$ cat config.mk
export PLATFORM = ihp-sg13g2
export DESIGN_NAME = serial_multiplier_flat
export DESIGN_NICKNAME = d
export VERILOG_FILES = /design/src/rtl/mersenne_pkg.sv /design/src/rtl/serial_multiplier_if.sv /design/src/rtl/serial_full_adder.sv /design/src/rtl/serial_multiplier.sv /design/src/flat_wrapper.sv
export SDC_FILE = /design/constraint.sdc
export NUM_CORES = 1
export LEC_CHECK = 0
export ABC_CLOCK_PERIOD_IN_PS = 1730
export BUFFER_PORTS_ARGS = -buffer_cell sg13g2_buf_2
export CORE_ASPECT_RATIO = 1.2
export CORE_MARGIN = 24
export CORE_UTILIZATION = 54
export DETAILED_ROUTE_END_ITERATION = 8
export PLACE_DENSITY = 0.88
export REMOVE_ABC_BUFFERS = 1
export SLEW_MARGIN = 10
export SYNTH_ARGS = -nofsm -noshare
export SYNTH_HDL_FRONTEND = slang
export SYNTH_SLANG_ARGS = --single-unit
$ cat constraint.sdc
create_clock -name clk -period 1.73 [get_ports clk]
set_clock_uncertainty 0.05 [all_clocks]
set_input_delay 0 -clock clk [delete_from_list [all_inputs] [get_ports clk]]
set_output_delay 0 -clock clk [all_outputs]
set_load 0.05 [all_outputs]
$ cat src/rtl/mersenne_pkg.sv
// Shared vocabulary for the Mersenne datapath: operand width, FSM state
// encodings for the multiplier and the modulo checker, and small bit helpers.
package mersenne_pkg;

  localparam int NUMBER_LENGTH = 9;

  typedef enum logic [1:0] {
    S_IDLE = 2'd0,
    S_SCAN = 2'd1,
    S_ADD  = 2'd2,
    S_DONE = 2'd3
  } mult_state_t;

  // Checker states share the 2-bit encoding space with the multiplier.
  localparam logic [1:0] S_COMP = 2'd1;
  localparam logic [1:0] S_SUB  = 2'd2;
  localparam logic [1:0] S_END  = 2'd3;

  function automatic logic majority(input logic x, input logic y, input logic z);
    return (x & y) | (x & z) | (y & z);
  endfunction

endpackage

$ cat src/rtl/serial_multiplier_if.sv
// Start/result handshake between a requester and the bit-serial multiplier.
interface serial_multiplier_if #(
  parameter int N = mersenne_pkg::NUMBER_LENGTH
) ();

  logic             start;
  logic [N-1:0]     a;
  logic [N-1:0]     b;
  logic             busy;
  logic             done;
  logic [2*N-1:0]   product;

  modport master (
    output start, a, b,
    input  busy, done, product
  );

  modport slave (
    input  start, a, b,
    output busy, done, product
  );

endinterface

$ cat src/rtl/serial_full_adder.sv
// One-bit full adder with a registered carry; the sum is combinational so the
// caller can write it back into its accumulator on the same edge.
module serial_full_adder
  import mersenne_pkg::*;
(
  input  logic clk,
  input  logic rst,
  input  logic clr,
  input  logic en,
  input  logic x,
  input  logic y,
  output logic sum,
  output logic carry,
  output logic carry_next
);

  logic carry_reg;

  assign sum        = x ^ y ^ carry_reg;
  assign carry_next = majority(x, y, carry_reg);
  assign carry      = carry_reg;

  always_ff @(posedge clk) begin
    if (rst || clr) begin
      carry_reg <= 1'b0;
    end else if (en) begin
      carry_reg <= carry_next;
    end
  end

endmodule

$ cat src/rtl/serial_multiplier.sv
// Bit-serial shift-and-add multiplier: scans multiplier bits and, for each set
// bit, ripples the multiplicand into the accumulator one full-adder step per clock.
module serial_multiplier
  import mersenne_pkg::*;
#(
  parameter int N = NUMBER_LENGTH
) (
  input  logic                clk,
  input  logic                rst,
  serial_multiplier_if.slave  bus
);

  localparam int IW = $clog2(N + 1);
  localparam int AW = $clog2(2 * N);

  mult_state_t      state_reg, state_next;
  logic [N-1:0]     a_reg, b_reg;
  logic [2*N-1:0]   acc_reg, acc_next;
  logic [IW-1:0]    row_reg, col_reg;
  logic [2*N-1:0]   product_reg;
  logic             busy_reg, busy_next;
  logic             done_reg, done_next;

  logic [AW-1:0]    bit_idx;
  logic             fa_x, fa_y, fa_sum, fa_carry, fa_carry_next;
  logic             fa_clr, fa_en;
  logic             row_at_end, col_at_end;

  assign row_at_end = (row_reg == IW'(N));
  assign col_at_end = (col_reg == IW'(N));
  assign bit_idx    = AW'(row_reg) + AW'(col_reg);

  // Past the top of the multiplicand the adder only propagates the carry.
  assign fa_x = (col_reg < IW'(N)) ? a_reg[col_reg] : 1'b0;
  assign fa_y = acc_reg[bit_idx];

  serial_full_adder u_fa (
    .clk        (clk),
    .rst        (rst),
    .clr        (fa_clr),
    .en         (fa_en),
    .x          (fa_x),
    .y          (fa_y),
    .sum        (fa_sum),
    .carry      (fa_carry),
    .carry_next (fa_carry_next)
  );

  // Only the accumulator bit under the current row+col position is rewritten.
  generate
    for (genvar gi = 0; gi < 2 * N; gi++) begin : g_acc
      assign acc_next[gi] = (bit_idx == AW'(gi)) ? fa_sum : acc_reg[gi];
    end
  endgenerate

  // State register
  always_ff @(posedge clk) begin
    if (rst) begin
      state_reg <= S_IDLE;
    end else begin
      state_reg <= state_next;
    end
  end

  // Next-state logic
  always_comb begin
    state_next = state_reg;
    case (state_reg)
      S_IDLE: if (bus.start) state_next = S_SCAN;
      S_SCAN: begin
        if (row_at_end)            state_next = S_DONE;
        else if (b_reg[row_reg])   state_next = S_ADD;
      end
      S_ADD:  if (col_at_end) state_next = S_SCAN;
      S_DONE: state_next = S_IDLE;
      default: state_next = S_IDLE;
    endcase
  end

  // Output / control decode
  always_comb begin
    busy_next = (state_next == S_SCAN) || (state_next == S_ADD);
    done_next = (state_next == S_DONE);
    fa_en     = (state_reg == S_ADD);
    fa_clr    = ((state_reg == S_IDLE) && bus.start) ||
                ((state_reg == S_SCAN) && (state_next == S_ADD));
  end

  // Datapath registers
  always_ff @(posedge clk) begin
    if (rst) begin
      a_reg       <= '0;
      b_reg       <= '0;
      acc_reg     <= '0;
      row_reg     <= '0;
      col_reg     <= '0;
      product_reg <= '0;
      busy_reg    <= 1'b0;
      done_reg    <= 1'b0;
    end else begin
      busy_reg <= busy_next;
      done_reg <= done_next;
      case (state_reg)
        S_IDLE: begin
          if (bus.start) begin
            a_reg   <= bus.a;
            b_reg   <= bus.b;
            acc_reg <= '0;
            row_reg <= '0;
            col_reg <= '0;
          end
        end
        S_SCAN: begin
          if (row_at_end) begin
            product_reg <= acc_reg;
          end else if (b_reg[row_reg]) begin
            col_reg <= '0;
          end else begin
            row_reg <= row_reg + 1'b1;
          end
        end
        S_ADD: begin
          acc_reg <= acc_next;
          if (col_at_end) begin
            row_reg <= row_reg + 1'b1;
          end else begin
            col_reg <= col_reg + 1'b1;
          end
        end
        default: ;
      endcase
    end
  end

  assign bus.busy    = busy_reg;
  assign bus.done    = done_reg;
  assign bus.product = product_reg;

endmodule

$ cat src/flat_wrapper.sv
// flat-port wrapper written by rule: the top's interface ports become plain ports
module serial_multiplier_flat import mersenne_pkg::*;
#(
  parameter int N = NUMBER_LENGTH
)
  (clk, rst, bus_start, bus_a, bus_b, bus_busy, bus_done, bus_product);
  serial_multiplier_if #(.N(N)) bus_i ();
  input  logic clk;
  input  logic rst;
  input wire logic [$bits(bus_i.start)-1:0] bus_start;
  input wire logic [$bits(bus_i.a)-1:0] bus_a;
  input wire logic [$bits(bus_i.b)-1:0] bus_b;
  output wire logic [$bits(bus_i.busy)-1:0] bus_busy;
  output wire logic [$bits(bus_i.done)-1:0] bus_done;
  output wire logic [$bits(bus_i.product)-1:0] bus_product;
  assign bus_i.start = bus_start;
  assign bus_i.a = bus_a;
  assign bus_i.b = bus_b;
  assign bus_busy = bus_i.busy;
  assign bus_done = bus_i.done;
  assign bus_product = bus_i.product;
  serial_multiplier #(.N(N)) u_core (.clk(clk), .rst(rst), .bus(bus_i));
endmodule
Yosys cells after proc, flatten, opt, wreduce, memory -nomap -nowiden
Cells that the tools add are included.
{"block": "word_totals", "regBits": 67, "input_bits": 21, "out_inout_bits": 20, "word_cells": 162}
{"block": "op_classes", "add_sub_neg": 3, "order_cmp": 4, "n_eq_ne": 49, "n_mux": 41, "bitwise_logic": 7, "reduce_logical": 31}
{"cell": "$reduce_and 3->1", "count": 18}
{"cell": "$ne 2x2->1 const B", "count": 24}
{"cell": "$eq 5x4->1 const B", "count": 8}
{"cell": "$pmux 18 s2", "count": 1}
{"cell": "$mux 4", "count": 7}
{"cell": "$pmux 4 s3", "count": 2}
{"cell": "$mux 1", "count": 22}
{"cell": "$eq 5x3->1 const B", "count": 4}
{"cell": "$mux 18", "count": 1}
{"cell": "$eq 5x2->1 const B", "count": 2}
{"cell": "$eq 5x5->1 const B", "count": 2}
{"cell": "$lt 4x5->1 const B", "count": 2}
{"cell": "$reduce_and 5->1", "count": 2}
{"cell": "$add 4x1->4 const B", "count": 2}
{"cell": "$bmux 1 s4", "count": 2}
{"cell": "$eq 2x2->1 const B", "count": 4}
{"cell": "$eq 4x4->1 const B", "count": 2}
{"cell": "$mux 2", "count": 4}
{"cell": "$pmux 2 s4", "count": 1}
{"cell": "$lt 5x6->1 const B", "count": 1}
{"cell": "$add 4x4->5", "count": 1}
{"cell": "$bmux 1 s5", "count": 1}
{"cell": "$eq 5x1->1 const B", "count": 1}
{"cell": "$logic_not 5->1", "count": 1}
{"cell": "other kinds (11)", "count": 20}

Depth between registers and ports, before layout
Gate-level depths: netlist of run 1.
{"block": "depth", "depth_word": 9, "depth_mapped": 12, "mapped_depth_nobuf": 8}

By module
From an unflattened synthesis of run 1, not the netlist that was laid out.
{"block": "hier_totals", "hier_cells": 453, "area_unflattened_um2": 7137.5}
{"mod": "serial_multiplier", "n_inst": 1, "cells_per_inst": 442, "area_per_inst_um2": 6979.7, "seq_area_each_um2": 3233.3}
{"mod": "serial_full_adder", "n_inst": 1, "cells_per_inst": 11, "area_per_inst_um2": 157.8, "seq_area_each_um2": 49.0}

Worst setup path after synthesis of run 1
Ideal clock, no wire load.
{"block": "synth_path", "kind": "reg2reg", "startpoint": "register u_core.row_reg[1]", "endpoint": "register u_core.acc_reg[15]", "setup_ns": 0.117, "t_arrival_ns": 1.598, "t_required_ns": 1.563, "setup_slack_ns": -0.035, "stages_incl_launch_ff": 12, "n_path_buf": 3, "period_less_slack_ns": 1.765, "cell_sequence": "dfrbpq_1 buf_8 xor2_1 mux2_1 a221oi_1 a21o_1 o21ai_1 or3_1 nand4_1 buf_4 buf_8 a21o_1"}
{"block": "synth_via", "elab_chain_len": 7, "elab_cells_between_ends": 10, "cone_classes": "add/sub: 1; eq/ne: 2; mux: 4; bitwise: 2; reduce/logical: 1"}
{"element": "start, declared", "line_no": "serial_multiplier.sv:19", "rtl": "logic [IW-1:0] row_reg, col_reg;"}
{"element": "start signal, assigned", "line_no": "serial_multiplier.sv:119", "rtl": "row_reg <= row_reg + 1'b1;"}
{"element": "start signal, assigned", "line_no": "serial_multiplier.sv:125", "rtl": "row_reg <= row_reg + 1'b1;"}
{"element": "$add 4x4->5 (*)", "line_no": "serial_multiplier.sv:31", "rtl": "assign bit_idx = AW'(row_reg) + AW'(col_reg);"}
{"element": "$bmux 1 s5", "line_no": "serial_multiplier.sv:35", "rtl": "assign fa_y = acc_reg[bit_idx];"}
{"element": "$mux 1 (implied by the code)", "line_no": "serial_multiplier.sv:35"}
{"element": "$xor 1x1->1 (2 in series)", "line_no": "serial_full_adder.sv:19", "rtl": "assign sum = x ^ y ^ carry_reg;"}
{"element": "$mux 1", "line_no": "serial_multiplier.sv:52", "rtl": "assign acc_next[gi] = (bit_idx == AW'(gi)) ? fa_sum : acc_reg[gi];"}
{"element": "$pmux 18 s2", "line_no": "serial_multiplier.sv:103", "rtl": "case (state_reg)"}
{"element": "end signal, assigned", "line_no": "serial_multiplier.sv:123", "rtl": "acc_reg <= acc_next;"}
{"element": "end, declared", "line_no": "serial_multiplier.sv:18", "rtl": "logic [2*N-1:0] acc_reg, acc_next;"}
Mark *: on every way between the ends. The rest lies on a longest branch, timed or not. The select of a mux whose other input is x is not followed.
A chain may end at the register's enable or synchronous reset.

Final worst setup path of run 1
{"block": "layout_path", "startpoint": "register u_core.col_reg[0]", "endpoint": "register u_core.acc_reg[4]"}
{"block": "layout_via", "elab_chain_len": 7, "elab_cells_between_ends": 14, "cone_classes": "add/sub: 1; order compare: 1; eq/ne: 2; mux: 7; bitwise: 2; reduce/logical: 1"}
{"element": "start, declared", "line_no": "serial_multiplier.sv:19"}
{"element": "start signal, assigned", "line_no": "serial_multiplier.sv:127", "rtl": "col_reg <= col_reg + 1'b1;"}
{"element": "$add 4x4->5 or $bmux 1 s4 (tied branches)", "line_no": "serial_multiplier.sv:31, serial_multiplier.sv:34"}
{"element": "$bmux 1 s5 or $mux 1 (tied branches)", "line_no": "serial_multiplier.sv:35, serial_multiplier.sv:34"}
{"element": "$mux 1 (on tied branches)", "line_no": "serial_multiplier.sv:35, serial_multiplier.sv:34"}
{"element": "$xor 1x1->1 (2 in series)", "line_no": "serial_full_adder.sv:19"}
{"element": "$mux 1", "line_no": "serial_multiplier.sv:52"}
{"element": "$pmux 18 s2", "line_no": "serial_multiplier.sv:103"}
Parallel ways exist; a longest one is shown, timed or not. The select of a mux whose other input is x is not followed.

==> results by group, run 1 <==
Run status
  – Status: complete, but fails checks
  – Failing checks: fanout limit, setup timing

Place
  – GPL Wtd Cong: 0.5183
  – PortBufs: 40
  – Place WS: -0.1974 ns
  – Placed cell count: 589
  – HPWL Detailed: 10360 um
  – Placed cell area: 8194 um2

Worst setup path
  – Critical path arrival: 2.02 ns
  – Largest fanout on the critical path: 8
  – Critical Path RT: 1.90 ns
  – CP Class: flip-flop to flip-flop
  – CP endpoint kind: flip-flop
  – Critical path launch point type: flip-flop

STA
  – Final Setup Violations: 18
  – Min Clock Period, post-route: 1.848 ns
  – Setup TNS: -1.663 ns
  – RSZ-0062 raised after global routing: true
  – Max Transition Viols Final: 0
  – Max-fanout violation count: 1
  – Fmax: 0.5413 GHz
  – Worst Tran Pin Value: 0.3766 ns
  – Final hold vios: 0
  – Tcrit/Tclk final: 106.8%
  – Slew Limit Headroom: 84.98%
  – Tightest hold margin: 0.1616 ns
  – Final setup margin: -0.1175 ns

Detailed routing
  – Antenna Violating Nets Remaining: 0
  – Drt drc: 0
  – Routed via count divided by cell count: 5.825
  – Post-Route WL: 15340 um
  – Wire length per cell: 23.21 um
  – Total number of vias: 3850
  – Drt pass-1 iters: 5
  – First DRT Iteration DRCs: 345

Power and ir drop
  – Worst vdd ir: 0.004886 V
  – Leak: 269.6 nW
  – Power density over cell area: 393.4 nW/um2

Final layout
  – Finished Layout Cells: 661
  – Commonest non-fill, non-tap cell in the layout: nand2_1
  – Most frequent cells in the layout: nand2_1 (82), tiehi (67), buf_1 (63), dfrbpq_1 (63), a21oi_1 (61)
  – Area growth syn-to-layout: 31.37%
  – # diodes: 0
  – Final #Nets: 671
  – Ratio of cells with drive above 1 in the final layout: 12.86%
  – Fill count: 564
  – Fin area: 9370 um2

GRT
  – First-pass GRT wire length: 24370 um
  – GRT Total Usage: 8.075%
  – Initial antenna violation count: 0
  – Vias in the first global route: 3733
  – Largest net degree at the start of global routing: 17
  – Total grt overflow: 0

Floorplan
  – Die area: 26590 um2
  – Tap Cells: 0
  – Core area: 12660 um2
  – Initial Utilization: 56.35%
  – Row count: 32
  – Num ports: 41
  – Die X: 152.9 um
  – Die H: 173.9 um

Job
  – Max-cap viol count: 0

Synthesis
  – Ys Warns: 1
  – Cell variety after synth: 31
  – Synth Cell Area: 7132 um2
  – Sequential fraction of the synthesis area: 46.02%
  – Synth Register Bits: 67
  – Main synth FF type: dfrbpq_1
  – Syn_area_per_cell: 15.74 um2
  – Post-Syn Instances: 453

Clocking
  – Clock slew at reported path FFs: 0.04 ns
  – CTS max path bufs: 2
  – CTS buffer count: 17
  – Worst-skew pair later-pin latency: 0.35 ns
  – CTS root buffer: buf_4
  – TritonCTS clock tree: built
  – CTS sink count: 67
  – CTS H-tree lvls: 4

Min path
  – Tightest Hold Check Type: input pin to flip-flop
[path summary, 6_finish.rpt]
kind	startpoint	endpoint	slack (ns)	cells after the start
max	u_core.col_reg[0]	u_core.acc_reg[4]	-0.12	11
min	bus_b[4]	u_core.b_reg[4]	0.16	4
max reg2reg	u_core.col_reg[0]	u_core.acc_reg[4]	-0.12	11
min reg2reg	u_core.acc_reg[0]	u_core.bus.product[0]	0.24	2
[final cells by class]
class / count / area (um2) / share of cell area, %
Timing Repair Buffer: 146 / 1577 / 16.83
Inverter: 19 / 103.4 / 1.104
Sequential cell: 67 / 3290 / 35.11
Clock inverter: 13 / 70.76 / 0.7552
Clock buffer: 17 / 391.9 / 4.183
Tie cell: 67 / 486.3 / 5.190
Multi-Input combinational cell: 332 / 3451 / 36.83
[power by group]
part	total (mW)	switching (mW)	internal, mW
clock network	1.19	0.468	0.720
logic	0.338	0.170	0.168
registers	2.16	0.0165	2.14
total	3.69	0.655	3.03
[synthesized netlist by cell type, types with 7 or more instances]
cell | count | area [um2]
a21oi_1 | 62 | 562.5
a22oi_1 | 9 | 97.64
buf_1 | 29 | 210.5
nand2_1 | 83 | 602.4
mux2_1 | 31 | 562.5
nand3_1 | 14 | 127.0
inv_1 | 19 | 103.4
and2_1 | 10 | 90.72
a21o_1 | 8 | 101.6
o21ai_1 | 15 | 136.1
and3_1 | 7 | 88.91
dfrbpq_1 | 67 | 3282
nor2_1 | 24 | 174.2
nand4_1 | 9 | 97.98
nor2b_1 | 17 | 154.2
[worst max-delay path, stage by stage, from the launching register on]
cell,delay [ns]
dfrbpq_2,0.22
a22oi_1,0.13
buf_1,0.10
nand3b_1,0.15
a221oi_1,0.23
a21o_1,0.16
o21ai_1,0.11
nand4_1,0.07
nand4_1,0.16
buf_8,0.13
buf_16,0.08
mux2_1,0.13
[repair_timing]
item	4_1_cts	5_1_grt
setup buffers	16	4
hold buffers	25	0
pin swaps	12	13
endpoints found under the hold margin	26	0
setup endpoints to repair	18	23
resized for setup	14	9
[cells by family (layout without fill, tap and decap cells)]
kind of cell              after synthesis  after routing  synth area share [%]
DFF                                    67             67                 46.02
other                                   1             67                0.1018
AOI/OAI and AO/OA                      95             95                 12.79
and+or+nand+nor                       195            195                 23.38
xor gates and xnor gates                6              6                 1.221
buffers and inverters                  53            195                 5.928
muxes                                  36             36                 10.56
[through the flow]
step | util [%] | total power [mW]
2_1_floorplan | - | 2.355
3_3_place_gp | 64.74 | 2.442
3_5_place_dp | 64.74 | 2.452
4_1_cts | 73.44 | 3.676
5_1_grt | 74.03 | 3.817
6_report | 74.03 | 3.686
[routing by layer]
layer / GRT usage (%) / routed length (um) / up-vias
Metal3: 10.16 / 5541 / 152
Metal4: 0.5726 / 922 / 2
Metal5: 0 / 21 / -
Metal2: 23.14 / 8858 / 1747
Metal1: - / - / 1949
Power figures use the tool's default switching activity.
==> run 2, diff against run 1 <==
--- a/config.mk
+++ b/config.mk
@@ -11,8 +11,9 @@
 export CORE_MARGIN = 24
 export CORE_UTILIZATION = 54
 export DETAILED_ROUTE_END_ITERATION = 8
-export PLACE_DENSITY = 0.88
+export PLACE_DENSITY = 0.84
 export REMOVE_ABC_BUFFERS = 1
+export SETUP_SLACK_MARGIN = 0.3
 export SLEW_MARGIN = 10
 export SYNTH_ARGS = -nofsm -noshare
 export SYNTH_HDL_FRONTEND = slang
==> run 2 against run 1 <==
  * The run still ends with fanout limit, setup timing unresolved
  * Maximum frequency fell by 0.50%
  * First-iteration DRC count decreased by 31%
  * Sequential share of layout area grew 0.14 points
  * Register-to-register slack barely moved
  * Count of clock-buffer cells in the layout unchanged
  * Sequential cell count is the same
  * Global-route usage decreased by 0.61 points
  * Cell area shrank 0.39%
  * Non-clock buffer count grew 8
  * Cell count up 1.2%
  * Setup slack got worse by 0.0093 ns
  * Wire length decreased by 8.7%
==> results by group, run 2 (synthesis gave the netlist of run 1 again) <==
Detailed routing
  – Drt drc: 0
  – Post-Route WL: 14010 um
  – First DRT Iteration DRCs: 237
  – Top Metal Used: Metal4
  – Metal4 wire length: 825 um
  – Metal3 wire len: 5340 um
  – Total number of vias: 3735
  – Wire length per cell: 20.94 um
  – Routed via count divided by cell count: 5.583
  – Antenna Violating Nets Remaining: 0
  – WL Metal2: 7843 um
  – Drt pass-1 iters: 5

GRT
  – GRT Total Usage: 7.466%
  – First-pass GRT wire length: 22980 um
  – Vias in the first global route: 3739
  – Total grt overflow: 0
  – Initial antenna violation count: 0
  – Largest net degree at the start of global routing: 17

STA
  – Tcrit/Tclk final: 107.3%
  – Min Clock Period, post-route: 1.857 ns
  – Final Setup Violations: 18
  – Max-fanout violation count: 1
  – RSZ-0062 raised after global routing: true
  – Worst Tran Pin Value: 0.2577 ns
  – Max Transition Viols Final: 0
  – Final setup margin: -0.1268 ns
  – Slew Limit Headroom: 89.72%
  – Fmax: 0.5386 GHz
  – Final hold vios: 0

Worst setup path
  – Critical path launch point type: flip-flop
  – Critical Path RT: 1.90 ns
  – CP Class: flip-flop to flip-flop
  – CP endpoint kind: flip-flop
  – Largest fanout on the critical path: 8
  – Critical path arrival: 2.02 ns

Power and ir drop
  – Leak: 269.1 nW
  – Switch share: 17.19%
  – Clock Power Share: 31.7%
  – Logic gate share of total power: 9.4%
  – Sequential share of power: 58.9%
  – P_sw: 0.6304 mW
  – Worst vdd ir: 0.004255 V
  – P_int: 3.036 mW
  – Power density over cell area: 392.8 nW/um2

Final layout
  – Most frequent cells in the layout: nand2_1 (81), buf_1 (70), tiehi (67), dfrbpq_1 (63)
  – Post-route core utilization: 73.74%
  – Commonest non-fill, non-tap cell in the layout: nand2_1
  – Area growth syn-to-layout: 30.86%
  – Multi-input gate area: 3493 um2
  – Ratio of cells with drive above 1 in the final layout: 15.55%
  – Reg area: 3290 um2
  – Fill count: 573
  – # diodes: 0
  – Final #Nets: 679
  – Finished Layout Cells: 669

Place
  – Place WS: -0.2264 ns
  – GPL Wtd Cong: 0.5138
  – HPWL Detailed: 10630 um
  – Placed cell count: 607
  – PortBufs: 40

Floorplan
  – Row count: 32
  – Core area: 12660 um2
  – Die area: 26590 um2
  – Tap Cells: 0
  – Die H: 173.9 um
  – Num ports: 41
  – Initial Utilization: 56.35%
  – Die X: 152.9 um

Clocking
  – TritonCTS clock tree: built
  – CTS H-tree lvls: 4
  – CTS max path bufs: 2
  – Worst-skew pair later-pin latency: 0.34 ns
  – CTS buffer count: 17
  – CTS root buffer: buf_4
  – Clock slew at reported path FFs: 0.03 ns
  – CTS sink count: 67

Run status
  – Status: complete, but fails checks
  – Failing checks: fanout limit, setup timing

Job
  – Max-cap viol count: 0

Min path
  – Tightest Hold Check Type: input pin to flip-flop
## run 2: power by group through the flow
stage / combinational [mW] / sequential, mW / clock, mW
2_1_floorplan: 0.170 / 2.18 / 0
3_3_place_gp: 0.263 / 2.18 / 0
3_5_place_dp: 0.272 / 2.18 / 0
4_1_cts: 0.327 / 2.16 / 1.19
5_1_grt: 0.375 / 2.16 / 1.27
6_report: 0.343 / 2.16 / 1.16
## run 2: worst paths after layout
kind,from,end,slack (ns),cells after the start
setup / recovery,u_core.row_reg[1],u_core.acc_reg[7],-0.13,10
hold / removal,bus_a[2],u_core.a_reg[2],0.16,4
setup reg to reg,u_core.row_reg[1],u_core.acc_reg[7],-0.13,10
hold reg to reg,u_core.acc_reg[2],u_core.bus.product[2],0.24,2
## run 2: final cells by class
cell class / count / area share, %
Clock buffer: 17 / 4.199
Clock inverter: 13 / 0.7582
Inverter: 19 / 1.128
Multi-Input combinational cell: 332 / 37.42
Sequential cell: 67 / 35.24
Tie cell: 67 / 5.210
Timing Repair Buffer: 154 / 16.04
## run 2: stage by stage
step,power (mW),hold slack (ns),TNS (ns),cell area (um2)
finish,3.666,0.1580,-1.934,9333
global route,3.804,0.1404,-3.984,9333
CTS,3.680,0.1336,-0.5588,9297
detailed placement,2.452,0.1230,-3.659,8277
global placement,2.441,0.1202,-2.658,8277
floorplan,2.355,0.002717,-12.02,7292
## run 2: critical path, cell delays in order (launching register included)
cell      delay [ns]
dfrbpq_2        0.21
xor2_1          0.18
buf_1           0.12
mux2_1          0.19
a221oi_1        0.20
a21o_1          0.16
o21ai_1         0.08
nand4_1         0.07
nand4_1         0.18
buf_2           0.17
mux2_1          0.13
## run 2: what timing repair did
action / 4_1_cts / 5_1_grt
hold endpoints to repair: 26 / 0
pin swaps: 22 / 6
resized for setup: 25 / 13
cloned: 0 / 0
endpoints found under the setup margin: 57 / 59
setup buffers: 12 / 0
hold buffers: 20 / 0
## run 2: per-layer routing
metal	global-route usage, %	up-vias
Metal1	-	1958
Metal2	20.46	1623
Metal3	10.43	154
Metal4	0.1347	0
Metal5	0	-
==> run 3, diff against run 2 <==
--- a/config.mk
+++ b/config.mk
@@ -5,7 +5,7 @@
 export SDC_FILE = /design/constraint.sdc
 export NUM_CORES = 1
 export LEC_CHECK = 0
-export ABC_CLOCK_PERIOD_IN_PS = 1730
+export ABC_CLOCK_PERIOD_IN_PS = 1500
 export BUFFER_PORTS_ARGS = -buffer_cell sg13g2_buf_2
 export CORE_ASPECT_RATIO = 1.2
 export CORE_MARGIN = 24
==> constraint.sdc (replaced) <==
create_clock -name clk -period 1.5 [get_ports clk]
set_clock_uncertainty 0.05 [all_clocks]
set_input_delay 0 -clock clk [delete_from_list [all_inputs] [get_ports clk]]
set_output_delay 0 -clock clk [all_outputs]
set_load 0.05 [all_outputs]
==> run 3 against run 2 <==
  * Non-clock buffer count increased by 43
  * The flow still finishes with violations (fanout limit, setup timing)
  * Wire length increased by 9.8%
  * Highest routed layer is now Metal5
  * Register-to-register slack got worse by 0.20 ns
  * First-iteration DRC count increased by 18%
  * Count of clock-buffer cells in the layout unchanged
  * Setup slack got worse by 0.20 ns
  * Via count increased by 8.8%
  * Die area unchanged
  * Critical path depth increased by 2
  * Clock power increased by 17%
  * Sequential power increased by 15%
  * Maximum frequency increased by 1.9%
  * Critical endpoint is now u_core.acc_reg[5]
==> results by group, run 3 (synthesis gave the netlist of run 1 again) <==
Floorplan
  – Die H: 173.9 um
  – Die X: 152.9 um
  – Num ports: 41
  – Core area: 12660 um2
  – Initial Utilization: 56.35%
  – Row count: 32
  – Tap Cells: 0
  – Die area: 26590 um2

STA
  – Min Clock Period, post-route: 1.823 ns
  – Tcrit/Tclk final: 121.5%
  – Slew Limit Headroom: 88.23%
  – Final Setup Violations: 20
  – Fmax: 0.5486 GHz
  – Max-fanout violation count: 1
  – Max Transition Viols Final: 0
  – Final setup margin: -0.3229 ns
  – RSZ-0062 raised after global routing: true
  – Final hold vios: 0
  – Worst Tran Pin Value: 0.2951 ns

Place
  – PortBufs: 40
  – Place WS: -0.4850 ns
  – HPWL Detailed: 11120 um
  – GPL Wtd Cong: 0.4956

Power and ir drop
  – Switch share: 17.63%
  – Sequential share of power: 58.4%
  – Clock Power Share: 31.8%
  – Power density over cell area: 438.6 nW/um2
  – P_int: 3.511 mW
  – Leak: 257.5 nW
  – P_sw: 0.7513 mW
  – Worst vdd ir: 0.01093 V
  – Logic gate share of total power: 9.8%

Clocking
  – CTS root buffer: buf_4
  – CTS sink count: 67
  – TritonCTS clock tree: built
  – Clock slew at reported path FFs: 0.03 ns
  – Worst-skew pair later-pin latency: 0.34 ns
  – CTS buffer count: 17
  – CTS H-tree lvls: 4
  – CTS max path bufs: 2

Final layout
  – Multi-input gate area: 3476 um2
  – Area growth syn-to-layout: 36.25%
  – Commonest non-fill, non-tap cell in the layout: buf_1
  – Post-route core utilization: 76.78%
  – # diodes: 0
  – Ratio of cells with drive above 1 in the final layout: 15.73%
  – Final #Nets: 722
  – Reg area: 3290 um2
  – Most frequent cells in the layout: buf_1 (101), nand2_1 (82), tiehi (67), dfrbpq_1 (63), a21oi_1 (60)
  – Fill count: 509

Detailed routing
  – Drt pass-1 iters: 5
  – First DRT Iteration DRCs: 279
  – Routed via count divided by cell count: 5.708
  – Post-Route WL: 15380 um
  – Antenna Violating Nets Remaining: 0
  – Wire length per cell: 21.60 um
  – Drt drc: 0
  – Total number of vias: 4064

Min path
  – Min-delay src: bus_a[1]
  – Tightest Hold Check Type: input pin to flip-flop

GRT
  – GRT Total Usage: 7.986%
  – Vias in the first global route: 3855
  – Largest net degree at the start of global routing: 17
  – First-pass GRT wire length: 24420 um
  – Total grt overflow: 0
  – Initial antenna violation count: 0

Worst setup path
  – Critical path arrival: 1.99 ns
  – Largest fanout on the critical path: 8
  – CP Class: flip-flop to flip-flop
  – Critical Path RT: 1.67 ns
  – CP endpoint kind: flip-flop
  – Worst Setup SP: u_core.col_reg[1]
  – FF-to-FF Start: u_core.col_reg[1]
  – Critical path launch point type: flip-flop

Run status
  – Failing checks: fanout limit, setup timing
  – Status: complete, but fails checks

Job
  – Max-cap viol count: 0
-- run 3: final cells by class --
class	instances	share of cell area (%)
Inverter	19	1.083
Multi-Input combinational cell	332	35.77
Timing Repair Buffer	197	19.53
Clock buffer	17	4.033
Sequential cell	67	33.85
Tie cell	67	5.004
Clock inverter	13	0.7282
-- run 3: timing repair --
item / 4_1_cts / 5_1_grt
gates resized for setup: 30 / 13
setup buffers: 14 / 6
endpoints found under the setup margin: 66 / 62
endpoints found under the hold margin: 27 / 0
pin swaps: 19 / 6
hold buffers: 20 / 0
-- run 3: power groups by stage --
| stage | sequential, mW | clock, mW | combinational, mW |
|---|---|---|---|
| after global routing | 2.49 | 1.48 | 0.453 |
| after detailed placement | 2.51 | 0 | 0.339 |
| final | 2.49 | 1.36 | 0.416 |
| after global placement | 2.51 | 0 | 0.326 |
| after floorplan | 2.52 | 0 | 0.196 |
| after CTS | 2.49 | 1.39 | 0.391 |
-- run 3: metal layers --
layer | track usage (%) | routed length [um] | part of all wire [%] | vias to the layer above
Metal4 | 0.6736 | 1069 | 6.9 | 4
Metal1 | - | - | - | 2054
Metal2 | 22.25 | 8656 | 56 | 1838
Metal5 | 0 | 30 | 0.20 | -
Metal3 | 10.46 | 5624 | 37 | 168
-- run 3: final timing paths --
| path | cells past startpoint | to | slack (ns) |
|---|---|---|---|
| max reg2reg | 12 | u_core.acc_reg[5] | -0.32 |
| min | 4 | u_core.a_reg[1] | 0.16 |
| min reg2reg | 2 | u_core.bus.product[15] | 0.25 |
| max | 12 | u_core.acc_reg[5] | -0.32 |
-- run 3: through the flow --
step                total power [mW]  TNS [ns]  hold slack, ns  instances  instance area (um2)
floorplan                      2.716    -16.42        0.002717        485                 7292
global placement               2.837    -8.179          0.1199        642                 8586
detailed placement             2.850    -8.826          0.1228        642                 8586
CTS                            4.267    -3.866          0.1288        706                 9622
global route                   4.424    -7.701          0.1338        712                 9718
finish                         4.262    -5.710          0.1579        712                 9718
-- run 3: critical path: stages (launching register included) --
cell      delay, ns
dfrbpq_2       0.20
xor2_1         0.19
buf_1          0.12
buf_4          0.12
mux2_1         0.18
a22oi_1        0.10
a22oi_1        0.11
a21o_1         0.15
nand4_1        0.05
nand4_1        0.10
buf_4          0.12
buf_8          0.09
mux2_1         0.12
